==> src/rtl/mlp_pkg.sv <==
// Shared types and defaults for the MLP weight loader: weight type, loader FSM states, error codes.
package mlp_pkg;

    localparam int N_WEIGHTS_DEF = 9;
    localparam int W_WIDTH_DEF   = 4;

    typedef logic [W_WIDTH_DEF-1:0] weight_t;

    typedef enum logic [2:0] {
        ST_IDLE   = 3'd0,
        ST_FILL   = 3'd1,
        ST_CHECK  = 3'd2,
        ST_COMMIT = 3'd3,
        ST_DRAIN  = 3'd4
    } loader_state_e;

    typedef enum logic [1:0] {
        ERR_NONE  = 2'b00,
        ERR_SHORT = 2'b01,
        ERR_LONG  = 2'b10,
        ERR_CSUM  = 2'b11
    } err_code_e;

endpackage

==> src/rtl/mlp_weight_bank.sv <==
// Double-buffered weight storage: a shadow bank written word by word and an active bank
// that takes the whole shadow bank in one cycle on commit.
module mlp_weight_bank #(
    parameter int N_WEIGHTS = 9,
    parameter int W_WIDTH   = 4,
    parameter int IDX_W     = 4
) (
    input  logic               clk,
    input  logic               rst_n,
    input  logic [IDX_W-1:0]   wr_idx,
    input  logic [W_WIDTH-1:0] wr_data,
    input  logic               wr_en,
    input  logic               commit,
    output logic [W_WIDTH-1:0] w [N_WEIGHTS-1:0]
);

    logic [W_WIDTH-1:0] shadow_r [N_WEIGHTS-1:0];

    // Shadow bank: written one word per accepted stream beat
    always_ff @(posedge clk or negedge rst_n) begin
        if (!rst_n) begin
            for (int i = 0; i < N_WEIGHTS; i++) begin
                shadow_r[i] <= {W_WIDTH{1'b0}};
            end
        end else if (wr_en && (wr_idx < IDX_W'(N_WEIGHTS))) begin
            shadow_r[wr_idx] <= wr_data;
        end
    end

    // Active bank: atomic copy of the shadow bank, otherwise held indefinitely
    always_ff @(posedge clk or negedge rst_n) begin
        if (!rst_n) begin
            for (int i = 0; i < N_WEIGHTS; i++) begin
                w[i] <= {W_WIDTH{1'b0}};
            end
        end else if (commit) begin
            for (int i = 0; i < N_WEIGHTS; i++) begin
                w[i] <= shadow_r[i];
            end
        end
    end

endmodule

==> src/rtl/mlp_weight_loader.sv <==
// Stream-to-parallel MLP weight loader with frame length checking and atomic commit.
// Optional feature macro MLP_WLOAD_CHECKSUM_EN: frame carries a trailing checksum word.
module mlp_weight_loader
    import mlp_pkg::*;
#(
    parameter int N_WEIGHTS = N_WEIGHTS_DEF,
    parameter int W_WIDTH   = W_WIDTH_DEF
) (
    input  logic               clk,
    input  logic               rst_n,
    input  logic               s_valid,
    output logic               s_ready,
    input  logic [W_WIDTH-1:0] s_data,
    input  logic               s_last,
    output logic [W_WIDTH-1:0] w [N_WEIGHTS-1:0],
    output logic               w_valid,
    output logic               w_update,
    output logic               err,
    output logic [1:0]         err_code
);

`ifdef MLP_WLOAD_CHECKSUM_EN
    localparam int FRAME_LEN = N_WEIGHTS + 1;
`else
    localparam int FRAME_LEN = N_WEIGHTS;
`endif
    localparam int IDX_W = $clog2(FRAME_LEN + 1);

    loader_state_e      state_r;
    loader_state_e      state_next_s;
    logic [IDX_W-1:0]   idx_r;
    logic [W_WIDTH-1:0] sum_r;
    logic [W_WIDTH-1:0] chk_r;
    logic               accept_s;
    logic               frame_end_s;
    logic               shadow_we_s;
    logic               commit_s;
    logic               err_set_s;
    err_code_e          err_code_set_s;

    assign accept_s    = s_valid & s_ready;
    assign frame_end_s = (idx_r == IDX_W'(FRAME_LEN - 1));

    mlp_weight_bank #(
        .N_WEIGHTS (N_WEIGHTS),
        .W_WIDTH   (W_WIDTH),
        .IDX_W     (IDX_W)
    ) u_bank (
        .clk     (clk),
        .rst_n   (rst_n),
        .wr_idx  (idx_r),
        .wr_data (s_data),
        .wr_en   (shadow_we_s),
        .commit  (commit_s),
        .w       (w)
    );

    // FSM state register
    always_ff @(posedge clk or negedge rst_n) begin
        if (!rst_n) begin
            state_r <= ST_IDLE;
        end else begin
            state_r <= state_next_s;
        end
    end

    // FSM next state and per-cycle control strobes
    always_comb begin
        state_next_s   = state_r;
        shadow_we_s    = 1'b0;
        commit_s       = 1'b0;
        err_set_s      = 1'b0;
        err_code_set_s = ERR_NONE;
        case (state_r)
            ST_IDLE: begin
                if (accept_s) begin
                    shadow_we_s = 1'b1;
                    if (s_last) begin
                        err_set_s      = 1'b1;
                        err_code_set_s = ERR_SHORT;
                        state_next_s   = ST_IDLE;
                    end else begin
                        state_next_s = ST_FILL;
                    end
                end else begin
                    state_next_s = ST_IDLE;
                end
            end
            ST_FILL: begin
                if (accept_s) begin
                    // the checksum word (index N_WEIGHTS) never lands in the shadow bank
                    shadow_we_s = (idx_r < IDX_W'(N_WEIGHTS));
                    if (frame_end_s) begin
                        if (s_last) begin
`ifdef MLP_WLOAD_CHECKSUM_EN
                            state_next_s = ST_CHECK;
`else
                            state_next_s = ST_COMMIT;
`endif
                        end else begin
                            err_set_s      = 1'b1;
                            err_code_set_s = ERR_LONG;
                            state_next_s   = ST_DRAIN;
                        end
                    end else if (s_last) begin
                        err_set_s      = 1'b1;
                        err_code_set_s = ERR_SHORT;
                        state_next_s   = ST_IDLE;
                    end else begin
                        state_next_s = ST_FILL;
                    end
                end else begin
                    state_next_s = ST_FILL;
                end
            end
            ST_CHECK: begin
                if (sum_r == chk_r) begin
                    state_next_s = ST_COMMIT;
                end else begin
                    err_set_s      = 1'b1;
                    err_code_set_s = ERR_CSUM;
                    state_next_s   = ST_IDLE;
                end
            end
            ST_COMMIT: begin
                commit_s     = 1'b1;
                state_next_s = ST_IDLE;
            end
            ST_DRAIN: begin
                if (accept_s && s_last) begin
                    state_next_s = ST_IDLE;
                end else begin
                    state_next_s = ST_DRAIN;
                end
            end
            default: begin
                state_next_s = ST_IDLE;
            end
        endcase
    end

    // Datapath registers: word index, running checksum, registered handshake and status outputs
    always_ff @(posedge clk or negedge rst_n) begin
        if (!rst_n) begin
            idx_r    <= {IDX_W{1'b0}};
            sum_r    <= {W_WIDTH{1'b0}};
            chk_r    <= {W_WIDTH{1'b0}};
            s_ready  <= 1'b0;
            w_valid  <= 1'b0;
            w_update <= 1'b0;
            err      <= 1'b0;
            err_code <= ERR_NONE;
        end else begin
            s_ready  <= (state_next_s != ST_CHECK) && (state_next_s != ST_COMMIT);
            w_update <= commit_s;
            err      <= err_set_s;
            if (err_set_s) begin
                err_code <= err_code_set_s;
            end
            if (commit_s) begin
                w_valid <= 1'b1;
            end
            if (state_next_s != ST_FILL) begin
                idx_r <= {IDX_W{1'b0}};
            end else if (accept_s) begin
                idx_r <= idx_r + {{(IDX_W-1){1'b0}}, 1'b1};
            end
            if (shadow_we_s) begin
                sum_r <= (state_r == ST_IDLE) ? s_data : (sum_r + s_data);
            end
            if (accept_s && (state_r == ST_FILL) && (idx_r == IDX_W'(N_WEIGHTS))) begin
                chk_r <= s_data;
            end
        end
    end

endmodule

==> config.mk <==
export PLATFORM = asap7
export DESIGN_NAME = mlp_weight_loader
export DESIGN_NICKNAME = d
export VERILOG_FILES = /design/src/rtl/mlp_pkg.sv /design/src/rtl/mlp_weight_bank.sv /design/src/rtl/mlp_weight_loader.sv
export SDC_FILE = /design/constraint.sdc
export NUM_CORES = 1
export LEC_CHECK = 0
export BUFFER_PORTS_ARGS = -buffer_cell BUFx2_ASAP7_75t_R
export CORE_UTILIZATION = 45
export CORNER = WC
export CTS_BUF_LIST = BUFx8_ASAP7_75t_R
export DETAILED_ROUTE_END_ITERATION = 8
export PLACE_DENSITY_LB_ADDON = 0.08
export SETUP_SLACK_MARGIN = 40.0
export SLEW_MARGIN = 20
export SYNTH_ARGS = -nofsm -noshare
export SYNTH_HDL_FRONTEND = slang
export SYNTH_HIERARCHICAL = 1
export SYNTH_MINIMUM_KEEP_SIZE = 0
export SYNTH_SLANG_ARGS = --single-unit
export TNS_END_PERCENT = 50
==> constraint.sdc <==
# times in ps, capacitances in fF
create_clock -name clk -period 500 [get_ports clk]
set_input_delay 25 -clock clk [delete_from_list [all_inputs] [get_ports clk]]
set_output_delay 25 -clock clk [all_outputs]
set_load 0.5 [all_outputs]
Word-level counts from Yosys, hierarchy flattened
Index checks and enable logic that the tools add are counted.
{ "word_totals": {"reg_bits": 93, "latchBits": 0, "mem_bits_rw": 0, "rom_bits": 0, "in_bits": 8, "out_inout_bits": 42, "word_cells": 83, "memories": 0} }
{ "op_classes": {"add_sub_neg": 2, "n_mul": 0, "div": 0, "magnitude_cmp": 3, "n_eq_ne": 10, "shift": 0, "muxes": 32, "bitwise": 1, "n_reduce_logical": 8} }
{ "ops": {"columns": ["cell", "count"], "rows": [
  ["36-bit bitwise mux", 1],
  ["4-bit demux with 4-bit select", 1],
  ["4-bit 2-to-1 mux", 4],
  ["3-bit 2-to-1 mux", 5],
  ["1-bit 2-to-1 mux", 12],
  ["3-bit case mux with 4 select lines", 1],
  ["2-bit 2-to-1 mux", 5],
  ["4-bit == test, second input constant", 2],
  ["3-bit by 2-bit == test with 1-bit output, second input constant", 2],
  ["1-bit logical AND", 6],
  ["3-bit by 2-bit != test with 1-bit output, second input constant", 2],
  ["2-bit case mux with 3 select lines", 1],
  ["4-bit by 5-bit less-than comparator with 1-bit output, second input constant", 1],
  ["4-bit by 1-bit adder with 4-bit output, second input constant", 1],
  ["4-bit adder", 1],
  ["4-bit == test", 1],
  ["4-bit by 1-bit greater-or-equal comparator with 1-bit output, second input constant", 1],
  ["4-bit less-than comparator, second input constant", 1],
  ["3-bit by 1-bit == test with 1-bit output, second input constant", 1],
  ["3-bit == test, second input constant", 1],
  ["3-bit logical NOT", 1],
  ["3-bit by 1-bit != test with 1-bit output, second input constant", 1],
  ["1-bit case mux with 3 select lines", 1],
  ["1-bit case mux with 2 select lines", 1],
  ["2 further kinds", 2]
]} }

Logic depth before layout (Yosys ltp)
Gate-level depths: netlist of the first run.
{ "logic_depth": {"word_depth": 6, "ltp_mapped": 10, "mapped_depth_nobuf": 10} }

Cells and area by module
Netlist of the first run, hierarchy kept.
{ "modules_own_cells": {"columns": ["mod", "instances", "cells_each", "area_per_inst_um2", "seq_area_each_um2"], "rows": [
  ["mlp_weight_bank", 1, 287, 45.927, 27.294],
  ["mlp_weight_loader", 1, 131, 17.846, 7.961]
]} }

Worst setup path before layout of the first run
OpenSTA, ideal clock, no wires.
{ "synth_path": {"path_type": "register to register", "start": "register s_ready", "end": "register u_bank/shadow_r[0] (netlist bit)", "setup_time_ps": 34.1, "arrival_ps": 425.5, "required_time_ps": 465.9, "setup_slack_ps": 40.4, "path_stages_with_launch": 10, "path_buffers": 2, "period_less_slack_ps": 459.6, "cell_sequence": "DFFASRHQNx1 -> INVx2 -> AND2x2 -> OA211x2 -> BUFx3 -> INVx3 -> OR5x1 -> BUFx6f -> NAND2x1 -> OA21x2"} }
{ "synth_between": {"elab_chain_len": 4, "word_cells_on_any_way": 5, "classes_between": "mux (3); bitwise (1); reduce/logical (1)"} }
{ "synth_rtl": {"columns": ["element", "line_no", "text"], "rows": [
  ["start, declared", "mlp_weight_loader.sv:12", "output logic s_ready,"],
  ["start signal, assigned", "mlp_weight_loader.sv:154", "s_ready <= (state_next_s != ST_CHECK) && (state_next_s != ST_COMMIT);"],
  ["1-bit AND (*)", "mlp_weight_loader.sv:41", "assign accept_s = s_valid & s_ready;"],
  ["1-bit 2-to-1 mux (on tied branches)", "mlp_weight_loader.sv:90, mlp_weight_loader.sv:76", null],
  ["1-bit case mux with 2 select lines (*)", "mlp_weight_loader.sv:74", "case (state_r)"],
  ["net shadow_we_s", "mlp_weight_loader.sv:36", "logic shadow_we_s;"],
  ["1-bit logical AND (*)", "mlp_weight_bank.sv:25", "end else if (wr_en && (wr_idx < IDX_W'(N_WEIGHTS))) begin"],
  ["end signal, assigned by index", "mlp_weight_bank.sv:23", "shadow_r[i] <= {W_WIDTH{1'b0}};"],
  ["end signal, assigned by index", "mlp_weight_bank.sv:26", "shadow_r[wr_idx] <= wr_data;"],
  ["end, declared", "mlp_weight_bank.sv:17", "logic [W_WIDTH-1:0] shadow_r [N_WEIGHTS-1:0];"]
]} }
Mark *: on every way through the listed nets, which the timed path passes. The rest lies on a longest branch.
A chain may end at the register's enable or synchronous reset.

Worst setup path in the final report of the first run
{ "layout_path": {"start": "register s_ready", "end": "register u_bank/shadow_r[6] (netlist bit)"} }
{ "layout_between": {"elab_chain_len": 4, "word_cells_on_any_way": 5, "classes_between": "mux (3); bitwise (1); reduce/logical (1)"} }
{ "layout_rtl": {"columns": ["element", "line_no"], "rows": [
  ["1-bit AND (*)", "mlp_weight_loader.sv:41"],
  ["1-bit 2-to-1 mux (on tied branches)", "mlp_weight_loader.sv:90, mlp_weight_loader.sv:76"],
  ["1-bit case mux with 2 select lines (*)", "mlp_weight_loader.sv:74"],
  ["1-bit logical AND (*)", "mlp_weight_bank.sv:25"]
]} }
Every way passes the cells marked *; elsewhere a longest branch is shown, timed or not.

==> flow_metrics.py, run 1 <==
metrics = {
    "critical_path": {
        "path_class": "reg2reg",
        "cp_data_required_time_ps": 547,
        "worstSetupEndpointType": "flip-flop",
        "worstPathCellList": "INVx2 > AND2x2 > OA211x2 > INVx3 > OR5x2 > NAND2x1 > OA21x2",
        "critPathMaxStageDelay_ps": 114,
        "start_kind": "flip-flop",
        "cp.arrival_ps": 501,
        "critical_path.max_fanout": 8,
        "slowest_stage": "OR5x2",
    },
    "yosys": {
        "ys_types": 33,
        "yosysSeqAreaShare_pct": 55.28,
        "synthCells": 418,
        "yosysMostFrequentCell": "DFFASRHQNx1",
        "synth_compound_area_share_pct": 15.04,
        "avgSynthCellArea_um2": 0.1526,
        "synth.ff_latch_count": 93,
        "synth_top_area_share_pct": 55.28,
        "synth_xor_area_share_pct": 1.783,
        "synth_fa_ha_area_share_pct": 0.6401,
        "synth_ff_type": "DFFASRHQNx1",
        "async_reset_ff_share_pct": 100.0,
        "synth_comb_area_leader": "simple AND/OR/NAND/NOR gates",
        "yosysWarnings": 33,
        "synth_area_leader_cell": "DFFASRHQNx1",
        "synth_area_leaders": "DFFASRHQNx1, OA21x2, NAND2x1",
        "synth_simple_gate_area_share_pct": 19.27,
        "synth_area_um2": 63.77,
        "synthTopCellsByCount": "DFFASRHQNx1, NAND2x1, OA21x2",
    },
    "cells_and_area": {
        "stdcell_area_um2": 74.98,
        "stdcell_count": 652,
        "finalNetCount": 572,
        "area_growth_pct": 17.58,
        "antenna_cells": 0,
        "fillers": 755,
        "drive_above_1_share_pct": 32.33,
    },
    "clock_network": {
        "clkLatencyLatePin_ps": 77,
        "numCtsBuffers": 9,
        "clk_path_buf_depth": 2,
        "cts.sinks": 93,
        "cts.clk_slew.worst_paths_ps": 25,
        "cts_tree": "done",
        "h-tree-depth": 3,
        "clockRootBuffer": "BUFx8",
    },
    "timing": {
        "final.setup.tns_ps": 0,
        "period_minus_slack_ps": 453.7,
        "worst_slew_pin_slew_ps": 210.3,
        "hold_violations": 0,
        "fin_crit_sh_pct": 90.74,
        "maxSlewHeadroom_pct": 34.28,
        "final_max_slew_viol_count": 0,
        "clock.fmax_mhz": 2204,
        "setup_ws_ps": 46.30,
        "fin_worst_skew_ps": 4.269,
        "setup_violations": 0,
        "rsz0062_at_grt": "true",
    },
    "detailed_routing": {
        "m3_wirelength_um": 521,
        "drt-pass1-iter-count": 3,
        "first_iter_violations": 82,
        "wl_um": 1069,
        "highest_layer": "M5",
        "wl_per_cell_um": 1.640,
        "vias": 3979,
        "ant_nets": 0,
        "wl_m2_um": 440,
        "viasPerCell": 6.103,
        "drc": 0,
        "dr_wl_m4_um": 66,
    },
    "run_status": {
        "status": "finished, final reports clean",
    },
    "die": {
        "dieArea_um2": 193.3,
        "dieHeight_um": 13.90,
        "io_pins": 50,
        "die_w_um": 13.90,
        "start_util_pct": 46.45,
        "core-area_um2": 137.3,
        "rows": 43,
    },
    "global_route": {
        "grt_pass1_vias": 3725,
        "grt_max_degree": 63,
        "overflow": 0,
        "grt_pass1_wl_um": 1764,
        "grt.total_usage_pct": 7.134,
    },
    "placed_design": {
        "place_congestion": 0.5452,
        "dpl.cell_count": 633,
        "pre_cts_ws_ps": 39.56,
        "placed_area_um2": 72.73,
        "hpwl_um": 734.6,
        "io_buffers": 49,
    },
    "flow_run": {
        "maxCapViolations": 0,
    },
    "power": {
        "p_leak_nw": 770.9,
        "power_density_mw_per_mm2": 4995,
        "irDropWorstVdd_v": 0.001912,
    },
    "hold_path": {
        "hp-class": "in2reg",
    },
}
==> metal layers <==
layer,track usage [%],up-vias
M3,13.86,161
M4,2.072,39
M2,16.23,2265
M5,3.082,0
M7,0,-
M1,-,1514
M6,0,0
==> stage by stage <==
stage | hold slack (ps) | utilization [%] | power [mW]
after floorplan | -3.248 | - | 0.2612
after global placement | 78.71 | 52.97 | 0.2708
after detailed placement | 77.76 | 52.97 | 0.2717
after CTS | 11.54 | 54.45 | 0.3754
after global routing | 10.59 | 54.61 | 0.3870
final | 12.96 | 54.61 | 0.3745
==> registers in the layout, indices dropped and copies added, names as in the netlist <==
register / cells
err: 1
u_bank/w: 36
sum_r: 4
state_r: 3
s_ready: 1
u_bank/shadow_r: 36
w_update: 1
err_code: 2
idx_r: 4
w_valid: 1
chk_r: 4
==> final timing paths <==
check                                        start                              end  slack, ps  depth (start not counted)
max reg2reg                      s_ready$_DFF_PN0_   u_bank/shadow_r[6]$_DFFE_PN0P_         46                          7
min reg2reg                err_code[1]$_DFFE_PN0P_          err_code[1]$_DFFE_PN0P_         86                          1
min                                      s_data[3]             sum_r[3]$_DFFE_PN0P_         13                          3
max                              s_ready$_DFF_PN0_   u_bank/shadow_r[6]$_DFFE_PN0P_         46                          7
min in group asynchronous                    rst_n          u_bank/w[4]$_DFFE_PN0P_         17                          2
max in group asynchronous                    rst_n  u_bank/shadow_r[22]$_DFFE_PN0P_        342                          3
==> area by class of cell <==
| class | instances | area, um2 | area share [%] |
|---|---|---|---|
| repair buffers | 64 | 4.841 | 6.455 |
| inverters | 65 | 2.916 | 3.889 |
| clock buffers | 9 | 1.575 | 2.100 |
| tie cells | 93 | 4.068 | 5.425 |
| clock inverters | 6 | 0.3062 | 0.4083 |
| multi-input cells | 236 | 23.52 | 31.36 |
| flip-flops and latches | 93 | 35.25 | 47.02 |
| well taps | 86 | 2.508 | 3.344 |
==> worst max-delay path: cells and delay by family (launching register included) <==
kind / cells / cell delay, ps
compound gates: 2 / 83
buf+inv: 2 / 51
simple gates: 3 / 183
flops: 1 / 105
==> layout by cell type, fill, tap and decap left out <==
| cell | instances |
|---|---|
| DFFASRHQNx1 | 93 |
| TIEHIx1 | 93 |
| NAND2x1 | 77 |
| OA21x2 | 72 |
| INVx1 | 65 |
| BUFx2 | 61 |
| AO21x1 | 13 |
| NOR2x1 | 12 |
| BUFx8 | 9 |
| AND3x1 | 8 |
| AND2x2 | 8 |
| OR5x2 | 7 |
| OR3x1 | 7 |
| INVx2 | 4 |
| OR4x1 | 4 |
| OA211x2 | 4 |
| XOR2x2 | 3 |
| OAI21x1 | 3 |
| XNOR2x2 | 3 |
| OR2x2 | 3 |
| AND3x2 | 2 |
| FAx1 | 2 |
| INVx3 | 2 |
| BUFx6f | 2 |
| XOR2x1 | 1 |
| NAND3x1 | 1 |
| AND5x1 | 1 |
| AND4x2 | 1 |
| AOI22x1 | 1 |
| OAI22x1 | 1 |
| AND4x1 | 1 |
| BUFx4 | 1 |
| AND5x2 | 1 |
==> power by group <==
part / switching [mW] / internal [mW]
sequential: 0.0185 / 0.179
combinational: 0.0334 / 0.0390
clock: 0.0542 / 0.0500
==> kinds of logic (layout without fill, tap and decap cells) <==
group,count (synthesis),after routing
AO/OA/AOI/OAI,94,94
XOR/XNOR,7,7
adder cells (fa/ha/maj),2,2
buffers and inverters,87,144
flip-flops,93,93
other,2,93
AND/OR/NAND/NOR,133,133
==> repair_timing <==
action                                 CTS  global route
endpoints found under the hold margin   50             0
setup endpoints to repair                3            24
gates cloned                             0             0
hold buffers                             2             0
pin swaps                                0             4
resized for setup                        1             5
setup buffers                            0             2
(Power assumes the default switching activity.)
==> run 2, diff against run 1 <==
--- a/config.mk
+++ b/config.mk
@@ -6,7 +6,9 @@
 export NUM_CORES = 1
 export LEC_CHECK = 0
 export BUFFER_PORTS_ARGS = -buffer_cell BUFx2_ASAP7_75t_R
-export CORE_UTILIZATION = 45
+export CELL_PAD_IN_SITES_DETAIL_PLACEMENT = 1
+export CELL_PAD_IN_SITES_GLOBAL_PLACEMENT = 2
+export CORE_UTILIZATION = 42
 export CORNER = WC
 export CTS_BUF_LIST = BUFx8_ASAP7_75t_R
 export DETAILED_ROUTE_END_ITERATION = 8
==> run 2 against run 1 <==
  * Register-to-register slack gained 5 ps
  * Cell count increased by 0.61%
  * Clock skew grew 0.38 ps
  * Global-route usage shrank 0.18 points
  * Sequential share of layout area down 0.23 points
  * Clock power rose by 5%
  * Power up 1.2%
  * Count of clock-buffer cells in the layout up 1
  * Core utilization decreased by 4.0 points
  * Routed wire length rose by 7.8%
  * Largest cell class unchanged
  * Largest power group unchanged
==> flow_metrics.py, run 2 (same netlist as run 1, synthesis figures left out) <==
metrics = {
    "cells_and_area": {
        "antenna_cells": 0,
        "multiInputGateArea_um2": 23.58,
        "drive_above_1_share_pct": 32.86,
        "finalNetCount": 574,
        "final_cell_mix": "DFFASRHQNx1, TIEHIx1, NAND2x1, OA21x2",
        "fillers": 1024,
        "largestRegisters": "u_bank/shadow_r: 36 flops, u_bank/w: 36 flops",
        "utilization_pct": 50.59,
        "area_growth_pct": 18.15,
        "seq_area_um2": 35.25,
    },
    "detailed_routing": {
        "viasPerCell": 6.099,
        "wl_per_cell_um": 1.756,
        "ant_nets": 0,
        "first_iter_violations": 72,
        "drt-pass1-iter-count": 4,
        "vias": 4001,
        "wl_um": 1152,
        "drc": 0,
    },
    "placed_design": {
        "hpwl_um": 802.2,
        "io_buffers": 49,
        "place_congestion": 0.5363,
        "pre_cts_ws_ps": 35.74,
    },
    "clock_network": {
        "cts.sinks": 93,
        "h-tree-depth": 3,
        "cts.clk_slew.worst_paths_ps": 25,
        "clkLatencyLatePin_ps": 77,
        "cts_tree": "done",
        "clk_path_buf_depth": 2,
        "numCtsBuffers": 9,
        "clockRootBuffer": "BUFx8",
    },
    "run_status": {
        "status": "finished, final reports clean",
    },
    "timing": {
        "clock.fmax_mhz": 2227,
        "hold_slack_ps": 11.26,
        "maxSlewHeadroom_pct": 27.05,
        "rsz0062_at_grt": "true",
        "worst_slew_pin_slew_ps": 233.4,
        "hold_violations": 0,
        "final.setup.tns_ps": 0,
        "fin_worst_skew_ps": 4.645,
        "setup_violations": 0,
        "period_minus_slack_ps": 449.0,
        "final_max_slew_viol_count": 0,
        "fin_crit_sh_pct": 89.79,
        "setup_ws_ps": 51.04,
    },
    "global_route": {
        "overflow": 0,
        "grt_max_degree": 62,
        "grt_pass1_vias": 3777,
        "grt.total_usage_pct": 6.954,
        "grt_pass1_wl_um": 1836,
    },
    "critical_path": {
        "r2r_start": "sum_r[0]$_DFFE_PN0P_",
        "cp.arrival_ps": 493,
        "path_class": "reg2reg",
        "start_kind": "flip-flop",
        "cp-startpoint": "sum_r[0]$_DFFE_PN0P_",
        "critical_path.max_fanout": 3,
        "worstSetupEndpointType": "flip-flop",
        "cp_data_required_time_ps": 544,
    },
    "power": {
        "p_leak_nw": 777.8,
        "p_sw_share_pct": 28.04,
        "clock_power_share_pct": 28.8,
        "power_density_mw_per_mm2": 5032,
        "comb_power_share_pct": 19.1,
        "p_int_mw": 0.2721,
        "irDropWorstVdd_v": 0.001712,
        "seq_power_share_pct": 52.1,
        "switchingPower_mw": 0.1063,
    },
    "die": {
        "core-area_um2": 148.9,
        "dieArea_um2": 205.1,
        "dieHeight_um": 14.32,
        "io_pins": 50,
        "start_util_pct": 42.82,
        "rows": 45,
        "die_w_um": 14.32,
    },
    "hold_path": {
        "hp-class": "in2async",
    },
    "flow_run": {
        "maxCapViolations": 0,
    },
}
-- run 2: cell types whose count changed in the layout (fill, tap and decap cells not counted), sizes merged --
cell,before,now
BUF,73,76
INV,71,68
-- run 2: critical path: stages (launching register included) --
cell and delay [ps]:
DFFASRHQNx1 99, INVx1 22, NAND2x1 26, FAx1 33
INVx1 32, FAx1 37, BUFx2 45, OR3x1 43
OA211x2 58, OAI22x1 20
-- run 2: layout make-up --
type	instances	share of cell area, %
flip-flops and latches	93	46.79
multi-input cells	236	31.29
repair buffers	66	6.598
tie cells	93	5.399
inverters	65	3.870
well taps	90	3.483
clock buffers	10	2.322
clock inverters	3	0.2515
-- run 2: stage by stage --
stage,cells,power (mW),cell area [um2]
4_1_cts,652,0.3806,74.97
6_report,656,0.3792,75.35
3_3_place_gp,637,0.2709,72.83
5_1_grt,656,0.3921,75.35
2_1_floorplan,509,0.2612,67.75
3_5_place_dp,637,0.2722,72.83
-- run 2: power by group through the flow --
| stage | clock network, mW | registers, mW | logic [mW] |
|---|---|---|---|
| after detailed placement | 0 | 0.201 | 0.0709 |
| after global placement | 0 | 0.201 | 0.0696 |
| final | 0.109 | 0.198 | 0.0724 |
| after global routing | 0.117 | 0.199 | 0.0764 |
| after CTS | 0.111 | 0.198 | 0.0715 |
| after floorplan | 0 | 0.199 | 0.0623 |
-- run 2: worst paths after layout --
kind / slack [ps] / to / cells past startpoint
hold / removal: 11 / u_bank/w[26]$_DFFE_PN0P_ / 2
hold reg to reg: 87 / err_code[1]$_DFFE_PN0P_ / 1
max in group asynchronous: 334 / w_update$_DFF_PN0_ / 3
min in group clk: 12 / sum_r[3]$_DFFE_PN0P_ / 3
setup / recovery: 51 / sum_r[3]$_DFFE_PN0P_ / 9
setup reg to reg: 51 / sum_r[3]$_DFFE_PN0P_ / 9
-- run 2: repair_timing --
action	4_1_cts	5_1_grt
pin swaps	0	6
gates resized for setup	4	3
hold buffers	2	0
cloned	0	0
endpoints found under the setup margin	20	25
setup buffers	0	4
endpoints found under the hold margin	20	0
-- run 2: metal layers --
layer  track usage [%]  vias up  wire, um
M3               13.56      146       554
M1                   -     1515         -
M6                   0        0         0
M7                   0        -         0
M2               16.12     2299       507
M5               2.631        0        32
M4               1.855       41        59
==> run 3, diff against run 2 <==
==> constraint.sdc (replaced) <==
# times in ps, capacitances in fF
create_clock -name clk -period 490 [get_ports clk]
set_input_delay 24.5 -clock clk [delete_from_list [all_inputs] [get_ports clk]]
set_output_delay 24.5 -clock clk [all_outputs]
set_load 0.5 [all_outputs]
==> run 3 against run 2 <==
  * The run now ends with negative hold slack unresolved
  * Power grew 1.4%
  * Cell count is 0.46% higher
  * Hold slack worse by 14 ps
  * Clock skew fell by 0.63 ps
  * Critical path depth down 2
  * Clock power is essentially flat
==> flow_metrics.py, run 3 (same netlist as run 1, synthesis figures left out) <==
metrics = {
    "clock_network": {
        "numCtsBuffers": 9,
        "h-tree-depth": 3,
        "clk_path_buf_depth": 2,
        "clockRootBuffer": "BUFx8",
        "cts.sinks": 93,
        "cts.clk_slew.worst_paths_ps": 25,
        "cts_tree": "done",
        "clkLatencyLatePin_ps": 77,
    },
    "timing": {
        "hold_violations": 1,
        "setup_violations": 0,
        "hold_slack_ps": -2.846,
        "final_max_slew_viol_count": 0,
        "period_minus_slack_ps": 444.1,
        "final.setup.tns_ps": 0,
        "fin_worst_skew_ps": 4.015,
        "fin_crit_sh_pct": 90.62,
        "setup_ws_ps": 45.95,
        "clock.fmax_mhz": 2252,
        "rsz0062_at_grt": "true",
        "worst_slew_pin_slew_ps": 219.8,
        "maxSlewHeadroom_pct": 31.33,
    },
    "flow_run": {
        "maxCapViolations": 0,
    },
    "critical_path": {
        "path_class": "reg2reg",
        "critPathMaxStageDelay_ps": 117,
        "crit_family": "simple AND/OR/NAND/NOR gates",
        "crit_buf_inv": 2,
        "slowest_stage": "OR5x2",
        "critical_path.max_fanout": 8,
        "worstPathCellList": "INVx2 > AND2x2 > OA211x2 > INVx3 > OR5x2 > NAND2x1 > OA21x2",
        "worstSetupEndpointType": "flip-flop",
        "cp_data_required_time_ps": 539,
        "start_kind": "flip-flop",
        "cp.arrival_ps": 493,
    },
    "die": {
        "start_util_pct": 42.82,
        "core-area_um2": 148.9,
        "dieArea_um2": 205.1,
        "io_pins": 50,
        "die_w_um": 14.32,
        "dieHeight_um": 14.32,
        "rows": 45,
    },
    "cells_and_area": {
        "final_cell_mix": "DFFASRHQNx1, TIEHIx1, NAND2x1, OA21x2, BUFx2",
        "antenna_cells": 0,
        "finalNetCount": 576,
        "fillers": 1015,
        "area_growth_pct": 18.15,
        "multiInputGateArea_um2": 23.50,
        "utilization_pct": 50.59,
        "largestRegisters": "u_bank/shadow_r: 36 flops, u_bank/w: 36 flops",
        "seq_area_um2": 35.25,
        "drive_above_1_share_pct": 32.86,
        "stdcell_count": 659,
    },
    "power": {
        "irDropWorstVdd_v": 0.001660,
        "power_density_mw_per_mm2": 5105,
        "p_leak_nw": 778.3,
    },
    "detailed_routing": {
        "wl_per_cell_um": 1.827,
        "m3_wirelength_um": 601,
        "first_iter_violations": 33,
        "ant_nets": 0,
        "dr_wl_m4_um": 51,
        "vias": 4058,
        "wl_um": 1204,
        "drt-pass1-iter-count": 3,
        "drc": 0,
        "viasPerCell": 6.158,
        "wl_m2_um": 511,
    },
    "placed_design": {
        "io_buffers": 49,
        "pre_cts_ws_ps": 41.58,
        "hpwl_um": 826,
        "place_congestion": 0.5451,
        "dpl.cell_count": 639,
    },
    "run_status": {
        "status": "finished with violations",
        "violations": "negative hold slack",
    },
    "global_route": {
        "overflow": 0,
        "grt_max_degree": 54,
        "grt.total_usage_pct": 7.306,
        "grt_pass1_vias": 3924,
        "grt_pass1_wl_um": 1931,
    },
    "hold_path": {
        "hp-class": "in2async",
    },
}
[run 3: worst reg2reg max path, delay by kind of cell (launching register included)]
kind | cells | stage delay [ps]
AND/OR/NAND/NOR | 3 | 186
flip-flops | 1 | 105
AO/OA/AOI/OAI | 2 | 84
buffers and inverters | 2 | 41
[run 3: path summary, 6_finish.rpt]
| kind | to | start | cells after the start | slack (ps) |
|---|---|---|---|---|
| worst max-delay path | u_bank/shadow_r[17]$_DFFE_PN0P_ | s_ready$_DFF_PN0_ | 7 | 46 |
| worst min-delay path | u_bank/w[26]$_DFFE_PN0P_ | rst_n | 2 | -3 |
| worst max register to register | u_bank/shadow_r[17]$_DFFE_PN0P_ | s_ready$_DFF_PN0_ | 7 | 46 |
| worst min register to register | err_code[1]$_DFFE_PN0P_ | err_code[1]$_DFFE_PN0P_ | 1 | 85 |
| max in group asynchronous | u_bank/shadow_r[17]$_DFFE_PN0P_ | rst_n | 3 | 316 |
| min in group clk | chk_r[2]$_DFFE_PN0P_ | s_data[2] | 2 | 13 |
[run 3: timing repair]
action                                  in CTS  in global routing
endpoints found under the setup margin       6                 28
cloned                                       0                  0
pin swaps                                    0                  2
setup buffers                                0                  4
resized for setup                            2                  4
hold buffers                                 2                  0
endpoints found under the hold margin       53                  0
[run 3: power breakdown]
part	switching (mW)	internal (mW)	leakage, nW
clock	0.0572	0.0510	32.9
sequential	0.0192	0.182	266
combinational	0.0345	0.0398	479
[run 3: layout make-up]
cell class                      count  share of cell area, %
Tap cell                           90                  3.483
Multi-Input combinational cell    236                  31.19
Clock inverter                      5                 0.3676
Timing Repair Buffer               68                  6.792
Inverter                           65                  3.889
Sequential cell                    93                  46.79
Clock buffer                        9                  2.090
Tie cell                           93                  5.399
[run 3: routing by layer]
layer,vias up,part of all wire [%],GRT usage [%]
M7,-,0,0
M6,0,0,0
M5,0,3.3,2.830
M4,41,4.2,1.855
M3,145,50,14.45
M2,2352,42,16.68
M1,1520,-,-
[run 3: metrics by stage]
step                total power, mW  area [um2]
floorplan                    0.2666       67.81
global placement             0.2770       72.97
detailed placement           0.2783       72.97
CTS                          0.3855       75.00
global route                 0.3979       75.35
finish                       0.3847       75.35
